==> config.mk <==
export PLATFORM = asap7
export DESIGN_NAME = reg_dl
export DESIGN_NICKNAME = d
export VERILOG_FILES = /design/src/rtl/reg_dl_pkg.sv /design/src/rtl/reg_dl_bus_hold_reg.sv /design/src/rtl/reg_dl.sv
export SDC_FILE = /design/constraint.sdc
export NUM_CORES = 1
export LEC_CHECK = 0
export BUFFER_PORTS_ARGS = -buffer_cell BUFx2_ASAP7_75t_R
export CORE_MARGIN = 3
export CORE_UTILIZATION = 58
export CORNER = WC
export CTS_CLUSTER_SIZE = 40
export DETAILED_ROUTE_END_ITERATION = 8
export PLACE_DENSITY = 0.85
export REMOVE_ABC_BUFFERS = 1
export SYNTH_ARGS = -nofsm -noshare
export SYNTH_HDL_FRONTEND = slang
export SYNTH_SLANG_ARGS = --single-unit
export TNS_END_PERCENT = 10
==> constraint.sdc <==
# times in ps, capacitances in fF
create_clock -name CLK -period 310 [get_ports CLK]
set_input_delay 31 -clock CLK [delete_from_list [all_inputs] [get_ports CLK]]
set_output_delay 31 -clock CLK [all_outputs]
set_load 1 [all_outputs]
==> src/rtl/reg_dl_pkg.sv <==
// rtl/reg_dl_pkg.sv - shared CPU constants for the data latch and bus outputs
package reg_dl_pkg;

    localparam int CPU_DATA_W = 8;

    typedef enum logic [1:0] {
        BUS_DB  = 2'd0,
        BUS_ADL = 2'd1,
        BUS_ADH = 2'd2
    } bus_sel_e;

endpackage

==> src/rtl/reg_dl_bus_hold_reg.sv <==
// rtl/reg_dl_bus_hold_reg.sv - enable-gated holding register with sync active-low reset
module bus_hold_reg #(
    parameter int WIDTH = 8
) (
    input  logic             clk,
    input  logic             rst_n,
    input  logic             en,
    input  logic [WIDTH-1:0] d,
    output logic [WIDTH-1:0] q
);

    logic [WIDTH-1:0] data_d;
    logic [WIDTH-1:0] data_q;

    always_comb begin
        data_d = data_q;
        if (en) begin
            data_d = d;
        end
    end

    always_ff @(posedge clk) begin
        if (!rst_n) begin
            data_q <= '0;
        end else begin
            data_q <= data_d;
        end
    end

    assign q = data_q;

endmodule

==> src/rtl/reg_dl.sv <==
// rtl/reg_dl.sv - input data latch feeding the DB, ADL and ADH internal buses
module reg_dl
    import reg_dl_pkg::*;
#(
    parameter int WIDTH = CPU_DATA_W
) (
    input  logic             CLK,
    input  logic             RST_N,
    input  logic             LOAD,
    input  logic             DB_BUS_ENABLE,
    input  logic             ADL_BUS_ENABLE,
    input  logic             ADH_BUS_ENABLE,
    input  logic [WIDTH-1:0] DATA,
    output logic [WIDTH-1:0] DB_OUT,
    output logic [WIDTH-1:0] ADL_OUT,
    output logic [WIDTH-1:0] ADH_OUT
);

    logic [WIDTH-1:0] dl;

    bus_hold_reg #(.WIDTH(WIDTH)) u_dl (
        .clk   (CLK),
        .rst_n (RST_N),
        .en    (LOAD),
        .d     (DATA),
        .q     (dl)
    );

    // Bus registers sample the pre-edge latch value, so a same-edge LOAD is not bypassed.
    bus_hold_reg #(.WIDTH(WIDTH)) u_db (
        .clk   (CLK),
        .rst_n (RST_N),
        .en    (DB_BUS_ENABLE),
        .d     (dl),
        .q     (DB_OUT)
    );

    bus_hold_reg #(.WIDTH(WIDTH)) u_adl (
        .clk   (CLK),
        .rst_n (RST_N),
        .en    (ADL_BUS_ENABLE),
        .d     (dl),
        .q     (ADL_OUT)
    );

    bus_hold_reg #(.WIDTH(WIDTH)) u_adh (
        .clk   (CLK),
        .rst_n (RST_N),
        .en    (ADH_BUS_ENABLE),
        .d     (dl),
        .q     (ADH_OUT)
    );

endmodule

==> flow_summary.yaml, run 1 <==
outcome:
  outcome: "complete, no violations"
route:
  drt_wl_total_um: 384
  vias: 1232
  drt_pass1_iterations: 5
  wl_per_cell_um: 1.79
  vias_per_cell: 5.73
  drt_iter0_drc: 53
  ant_nets: 0
  drc: 0
timing:
  fin_setup_tns_ps: 0
  worst_pin_slew_ps: 133
  min_period_ps: 245
  rsz0062_at_grt: "false"
  hold_viol_final: 0
  drv_slew: 0
  finalClockSkew_ps: 6.78
  maxSlewHeadroom_pct: 58.3
  setup_viol: 0
  min_period_over_period_pct: 79.0
  max_freq_mhz: 4080
clocking:
  cts_tree: "built"
  cts-resized-gates: 0
  clock-root-buffer: "BUFx2"
  clk_latency_ps: 75
  cts_hold_buf: 0
  cts.sinks: 32
  ctsHtreeMaxLevel: 2
  clockBufferDepth: 2
  cts_setup_buffers: 0
  cts_made_buffers: 5
  clk_pin_slew_ps: 48
logic_synthesis:
  yosys.area.top_type: "DFFHQNx1"
  synth_area_leaders: "DFFHQNx1 43%, OA211x2 13%, NAND2x1 9.7%"
  ys_seq_area_share_pct: 43.3
  synth_top_area_share_pct: 43.3
  netlist_instances: 162
  synth-seq-cells: 32
  synthTopCellsByCount: "32 x DFFHQNx1, 24 x INVx1, 24 x NAND2x1, 24 x OA211x2, 21 x BUFx2"
  synth_top_flop_cell: "DFFHQNx1"
  syn-cell-area_um2: 21.6
  synth_cell_types: 11
  yosysMostFrequentCell: "DFFHQNx1"
  synth.avg_cell_area_um2: 0.133
  yosysWarningCount: 1
  synthArstFlopShare_pct: 0
setup_path:
  criticalPathCategory: "reg -> out"
  r2r-start: "u_dl.q[5]$_SDFFE_PN0P_"
  critPathRequiredTime_ps: 279
  reg2reg_slack_ps: 103
  cp-startpoint: "u_db.q[4]$_SDFFE_PN0P_"
  r2r-end: "u_adh.q[5]$_SDFFE_PN0P_"
  reg2reg_depth: 2
  cp-end-kind: "output pin"
  cp.arrival_ps: 214
  crit_path_max_fanout: 2
  critPathLaunchType: "flop"
floorplan:
  core-area_um2: 34.3
  initial_core_util_pct: 62.9
  die_w_um: 12.1
  dieArea_um2: 146
  die_h_um: 12.1
  ios: 38
  std_cell_rows: 21
hold_path:
  hold_path.class: "in -> reg"
  hold_depth: 3
  holdPathEnd: "u_dl.q[3]$_SDFFE_PN0P_"
  min-delay-start: "DATA[3]"
cells_and_area:
  nets: 186
  drive_gt1_share_pct: 49.1
  fin_util_pct: 65.1
  antenna_cells: 0
  area_growth_syn_to_layout_pct: 3.45
grt:
  grt_pass1_vias: 1220
  grt_max_degree: 33
  grt_pass1_wl_um: 600
  grt.total_usage_pct: 3.26
  grt_overflow: 0
place:
  numPortBuffers: 37
  gp_congestion: 0.482
  hpwl_um: 298
job:
  drv_cap: 0
power_and_ir_drop:
  cellLeakagePower_nw: 260
  irDropWorstVdd_uv: 2570
  powerDensity_nw_per_um2: 9080
## final cells by class
type | count | area (um2)
Clock buffer | 8 | 0.889
Tap cell | 42 | 1.22
Timing Repair Buffer | 37 | 2.70
Fill cell | 190 | 12.0
Inverter | 24 | 1.05
Sequential cell | 32 | 9.33
Multi-Input combinational cell | 72 | 7.12
## layout by cell type, fill, tap and decap left out
master and instances:
AND2x2 8, BUFx10 2, BUFx2 42, BUFx4f 1
DFFHQNx1 32, INVx1 24, NAND2x1 24, NOR2x1 8
OA211x2 24, OA21x2 8
## worst max-delay path by stage
stage                         endpoint  depth (start not counted)
6_report                     DB_OUT[4]                          2
5_1_grt                     ADL_OUT[4]                          2
4_1_cts                      DB_OUT[4]                          2
3_5_place_dp    u_dl.q[6]$_SDFFE_PN0P_                          3
3_3_place_gp    u_dl.q[6]$_SDFFE_PN0P_                          3
2_1_floorplan  u_adh.q[2]$_SDFFE_PN0P_                          2
## critical path: stages, from the launching register on
cell,delay [ps]
DFFHQNx1,82
INVx1,23
BUFx2,32
## registers in the layout (all words and copies together), names as in the netlist
name and cells:
u_db.q 8, u_adl.q 8, u_adh.q 8, u_dl.q 8
## through the flow
step	area, um2	hold WS [ps]	total power [mW]	setup slack, ps	cells
finish	22.3	11.4	0.203	65.0	215
global route	22.3	4.56	0.208	49.2	215
CTS	22.3	10.2	0.204	61.4	215
detailed placement	21.4	101	0.136	109	207
global placement	21.4	100	0.136	110	207
floorplan	17.5	36.0	0.123	118	128
## power by group
| group | switching [mW] | internal, mW | total [mW] | leakage [nW] |
|---|---|---|---|---|
| Combinational | 0.0124 | 0.0142 | 0.0268 | 156 |
| Sequential | 0.00334 | 0.102 | 0.105 | 88.5 |
| Clock | 0.0320 | 0.0385 | 0.0705 | 15.1 |
## cell families after synthesis
| family | share of synthesized area, % |
|---|---|
| flops | 43.3 |
| simple gates | 16.2 |
| buf+inv | 23.7 |
| compound gates | 16.8 |
## per-layer routing
layer / part of all wire [%] / vias up / global-route usage (%) / wire [um]
M1: - / 503 / - / -
M2: 34 / 602 / 5.78 / 130
M3: 39 / 98 / 5.39 / 150
M4: 19 / 29 / 3.25 / 72
M5: 8.1 / 0 / 1.94 / 31
M6: 0 / 0 / 0 / 0
M7: 0 / - / 0 / 0
(Power assumes the default switching activity.)
==> run 2: changes to the inputs <==
Settings changed: CORE_UTILIZATION 58 to 54, PLACE_DENSITY 0.85 to 0.8.
Clock period 310 ps to 240 ps, I/O delays scaled along.
==> flow_summary.yaml, run 2 (synthesis gave the netlist of run 1 again) <==
grt:
  grt_pass1_vias: 1232
  grt_max_degree: 33
  grt_pass1_wl_um: 595
  grt_overflow: 0
  grt.total_usage_pct: 3.19
power_and_ir_drop:
  p_clk_share_pct: 28.0
  power_uw: 242
  cellLeakagePower_nw: 282
  switching_share_pct: 24.9
  share_comb_of_total_power_pct: 15.8
  irDropWorstVdd_uv: 3070
  power.internal_uw: 181
  p_switching_uw: 60.2
  pwr-share-seq_pct: 56.2
  powerDensity_nw_per_um2: 10600
outcome:
  outcome: "complete, no violations"
timing:
  hold_viol_final: 0
  rsz0062_at_grt: "true"
  min_period_ps: 238
  maxSlewHeadroom_pct: 58.0
  min_period_over_period_pct: 99.2
  finalClockSkew_ps: 5.77
  worst_pin_slew_ps: 134
  fin_setup_tns_ps: 0
  max_freq_mhz: 4200
  setup_viol: 0
  drv_slew: 0
setup_path:
  slowest_delay_ps: 84
  cp.arrival_ps: 214
  critPathRequiredTime_ps: 216
  cp_cell_sequence: "INVx1 -> BUFx3"
  crit_buf_inv: 2
  cp_top_family: "flip-flops"
  crit_slowest_cell: "DFFHQNx1"
  critPathLaunchType: "flop"
  crit_path_max_fanout: 2
  criticalPathCategory: "reg -> out"
  cp-startpoint: "u_adh.q[2]$_SDFFE_PN0P_"
  r2r-start: "u_dl.q[0]$_SDFFE_PN0P_"
  cp-end-kind: "output pin"
floorplan:
  dieArea_um2: 152
  std_cell_rows: 22
  core-area_um2: 37.2
  initial_core_util_pct: 58.0
  die_w_um: 12.3
  die_h_um: 12.3
  ios: 38
route:
  dr_wl_m3_um: 174
  drt_pass1_iterations: 4
  vias_per_cell: 5.65
  drc: 0
  drt_iter0_drc: 30
  wl_per_cell_um: 1.78
  ant_nets: 0
  m4WireLength_um: 76
  m2_length_um: 116
  drt_wl_total_um: 395
  vias: 1255
clocking:
  clockBufferDepth: 2
  cts.sinks: 32
  cts_tree: "built"
  clock-root-buffer: "BUFx2"
  clk_latency_ps: 74
  clk_pin_slew_ps: 45
  ctsHtreeMaxLevel: 2
  cts_hold_buf: 0
  cts_made_buffers: 5
cells_and_area:
  fill_cells: 212
  drive_gt1_share_pct: 50.6
  final_common_cell: "DFFHQNx1"
  area_growth_syn_to_layout_pct: 6.02
  nets: 192
  antenna_cells: 0
hold_path:
  hold_path.class: "in -> reg"
  min-delay-start: "DATA[5]"
place:
  numPortBuffers: 37
  gp_congestion: 0.488
  hpwl_um: 302
job:
  drv_cap: 0
[run 2: area by class of cell]
class                      instances  area [um2]  area share, %
sequential                        32        9.33           40.8
inverter                          24        1.05           4.59
timing repair buffer              43        3.48           15.2
tap                               44        1.28           5.61
clock buffer                       7       0.598           2.61
multi-input combinational         72        7.12           31.1
[run 2: repair_timing]
item	CTS	global route
setup buffers	0	6
resized for setup	0	24
endpoints found under the setup margin	0	24
[run 2: stage by stage]
stage,worst slack [ps],cells,hold slack [ps],cell area (um2),utilization (%)
3_3_place_gp,42.6,209,93.6,21.5,57.7
5_1_grt,-6.63,222,1.72,22.9,61.4
2_1_floorplan,47.8,128,29.0,17.5,-
6_report,1.83,222,6.44,22.9,61.4
4_1_cts,0.849,216,5.59,22.1,59.3
3_5_place_dp,38.6,209,94.2,21.5,57.7
[run 2: per-layer routing]
| metal | global-route usage [%] | part of all wire, % | up-vias |
|---|---|---|---|
| M5 | 1.60 | 6.8 | 0 |
| M1 | - | - | 514 |
| M4 | 3.86 | 19 | 21 |
| M3 | 5.61 | 44 | 84 |
| M7 | 0 | 0 | - |
| M2 | 4.89 | 29 | 636 |
| M6 | 0 | 0 | 0 |
[run 2: path summary, 6_finish.rpt]
path | endpoint | slack (ps) | depth (start not counted)
worst max-delay path | ADH_OUT[2] | 2 | 2
worst min-delay path | u_dl.q[5]$_SDFFE_PN0P_ | 6 | 3
worst max register to register | u_adh.q[0]$_SDFFE_PN0P_ | 34 | 2
worst min register to register | u_adh.q[4]$_SDFFE_PN0P_ | 113 | 2
[run 2: power groups by stage]
stage / combinational (mW) / clock, mW / sequential [mW]
6_report: 0.0383 / 0.0677 / 0.136
3_3_place_gp: 0.0346 / 0 / 0.141
5_1_grt: 0.0409 / 0.0715 / 0.136
4_1_cts: 0.0354 / 0.0680 / 0.136
3_5_place_dp: 0.0352 / 0 / 0.141
2_1_floorplan: 0.0185 / 0 / 0.140
[run 2: tightest hold or removal path: cells and delay by family]
family,cells,cell delay (ps)
AND/OR/NAND/NOR,1,27
AO/OA/AOI/OAI,1,35
buffers and inverters,1,22
==> run 3: changes to the inputs <==
==> constraint.sdc (replaced) <==
# times in ps, capacitances in fF
create_clock -name CLK -period 240 [get_ports CLK]
set_input_delay 48 -clock CLK [delete_from_list [all_inputs] [get_ports CLK]]
set_output_delay 48 -clock CLK [all_outputs]
set_load 1 [all_outputs]
==> flow_summary.yaml, run 3 (synthesis gave the netlist of run 1 again) <==
clocking:
  cts.sinks: 32
  clk_latency_ps: 74
  clk_pin_slew_ps: 45
  ctsHtreeMaxLevel: 2
  cts_made_buffers: 5
  clockBufferDepth: 2
  clock-root-buffer: "BUFx2"
  cts_tree: "built"
hold_path:
  min-delay-start: "DATA[5]"
  hold_depth: 3
  hold_path.class: "in -> reg"
  holdPathEnd: "u_dl.q[5]$_SDFFE_PN0P_"
place:
  hpwl_um: 301
  placed_cell_area_um2: 21.5
  numPortBuffers: 37
  gp_congestion: 0.492
  dpl_worst_slack_ps: 23.5
setup_path:
  cp-startpoint: "u_adh.q[0]$_SDFFE_PN0P_"
  reg2reg_slack_ps: 30
  critPathLaunchType: "flop"
  reg2reg_depth: 2
  r2r-start: "u_dl.q[2]$_SDFFE_PN0P_"
  cp.arrival_ps: 210
  r2r-end: "u_adh.q[2]$_SDFFE_PN0P_"
  cp-end-kind: "output pin"
  crit_path_max_fanout: 2
  critPathRequiredTime_ps: 192
  criticalPathCategory: "reg -> out"
grt:
  grt_overflow: 0
  grt.total_usage_pct: 3.20
  grt_max_degree: 33
  grt_pass1_vias: 1204
  grt_pass1_wl_um: 599
power_and_ir_drop:
  irDropWorstVdd_uv: 3190
  cellLeakagePower_nw: 283
  power_uw: 246
  powerDensity_nw_per_um2: 10700
floorplan:
  dieArea_um2: 152
  std_cell_rows: 22
  core-area_um2: 37.2
  die_w_um: 12.3
  die_h_um: 12.3
  initial_core_util_pct: 58.0
  ios: 38
route:
  drc: 0
  ant_nets: 0
  drt_pass1_iterations: 4
  drt_wl_total_um: 391
  vias_per_cell: 5.67
  vias: 1259
  drt_iter0_drc: 35
  wl_per_cell_um: 1.76
timing:
  timing.final.ws_setup_ps: -18.4
  rsz0062_at_grt: "true"
  drv_slew: 0
  worst_pin_slew_ps: 139
  max_freq_mhz: 3870
  min_period_over_period_pct: 108
  fin_hold_ws_ps: 30.7
  hold_viol_final: 0
  finalClockSkew_ps: 6.41
  setup_viol: 24
  min_period_ps: 258
  maxSlewHeadroom_pct: 56.5
job:
  drv_cap: 0
cells_and_area:
  antenna_cells: 0
  area_growth_syn_to_layout_pct: 6.22
  drive_gt1_share_pct: 50.6
  fin_util_pct: 61.6
  layout_common_cells: "32 x DFFHQNx1, 25 x BUFx2"
  final_area_um2: 22.9
  final_common_cell: "DFFHQNx1"
  fill_cells: 193
  nets: 192
outcome:
  violations: "negative setup slack"
  outcome: "complete, but fails checks"
-- run 3: cell types whose count changed in the layout (fill, tap and decap cells not counted) --
cell / change
BUFx4f: -2
BUFx10: +1
BUFx2: +1
-- run 3: worst max path at each step --
stage,endpoint,slack (ps),cells after the start
after floorplan,u_adh.q[2]$_SDFFE_PN0P_,48,2
after global routing,DB_OUT[0],-33,2
after detailed placement,u_dl.q[6]$_SDFFE_PN0P_,23,3
after global placement,u_dl.q[6]$_SDFFE_PN0P_,26,3
after CTS,ADH_OUT[0],-20,2
final,ADH_OUT[0],-18,2
-- run 3: power breakdown --
group          internal (mW)  total (mW)  leakage, nW  switching (mW)
sequential             0.132       0.136         88.5         0.00440
clock                 0.0334      0.0716         9.90          0.0382
combinational         0.0215      0.0382          185          0.0165
-- run 3: what timing repair did --
action                     4_1_cts  5_1_grt
hold endpoints to repair         0        0
gates resized for setup         24        0
setup endpoints to repair       24       24
pin swaps                        0        0
hold buffers                     0        0
setup buffers                    5        1
-- run 3: critical path, stage by stage (launching register included) --
cell      delay (ps)
DFFHQNx1          84
INVx1             23
BUFx3             30
-- run 3: metal layers --
layer  up-vias  global-route usage [%]  wire [um]
M1         514                       -          -
M2         652                    5.30        124
M3          69                    5.81        174
M4          24                    3.81         75
M5           0                   0.963         16
M6           0                       0          0
M7           -                       0          0
-- run 3: final cells by class --
class | count | area, um2 | area share (%)
Timing Repair Buffer | 43 | 3.48 | 15.2
Clock buffer | 7 | 0.642 | 2.80
Sequential cell | 32 | 9.33 | 40.7
Tap cell | 44 | 1.28 | 5.60
Inverter | 24 | 1.05 | 4.58
Multi-Input combinational cell | 72 | 7.12 | 31.1
-- run 3: metrics by stage --
| step | TNS [ps] | std cells |
|---|---|---|
| floorplan | 0 | 128 |
| finish | -346 | 222 |
| CTS | -410 | 221 |
| global route | -665 | 222 |
| detailed placement | 0 | 209 |
| global placement | 0 | 209 |
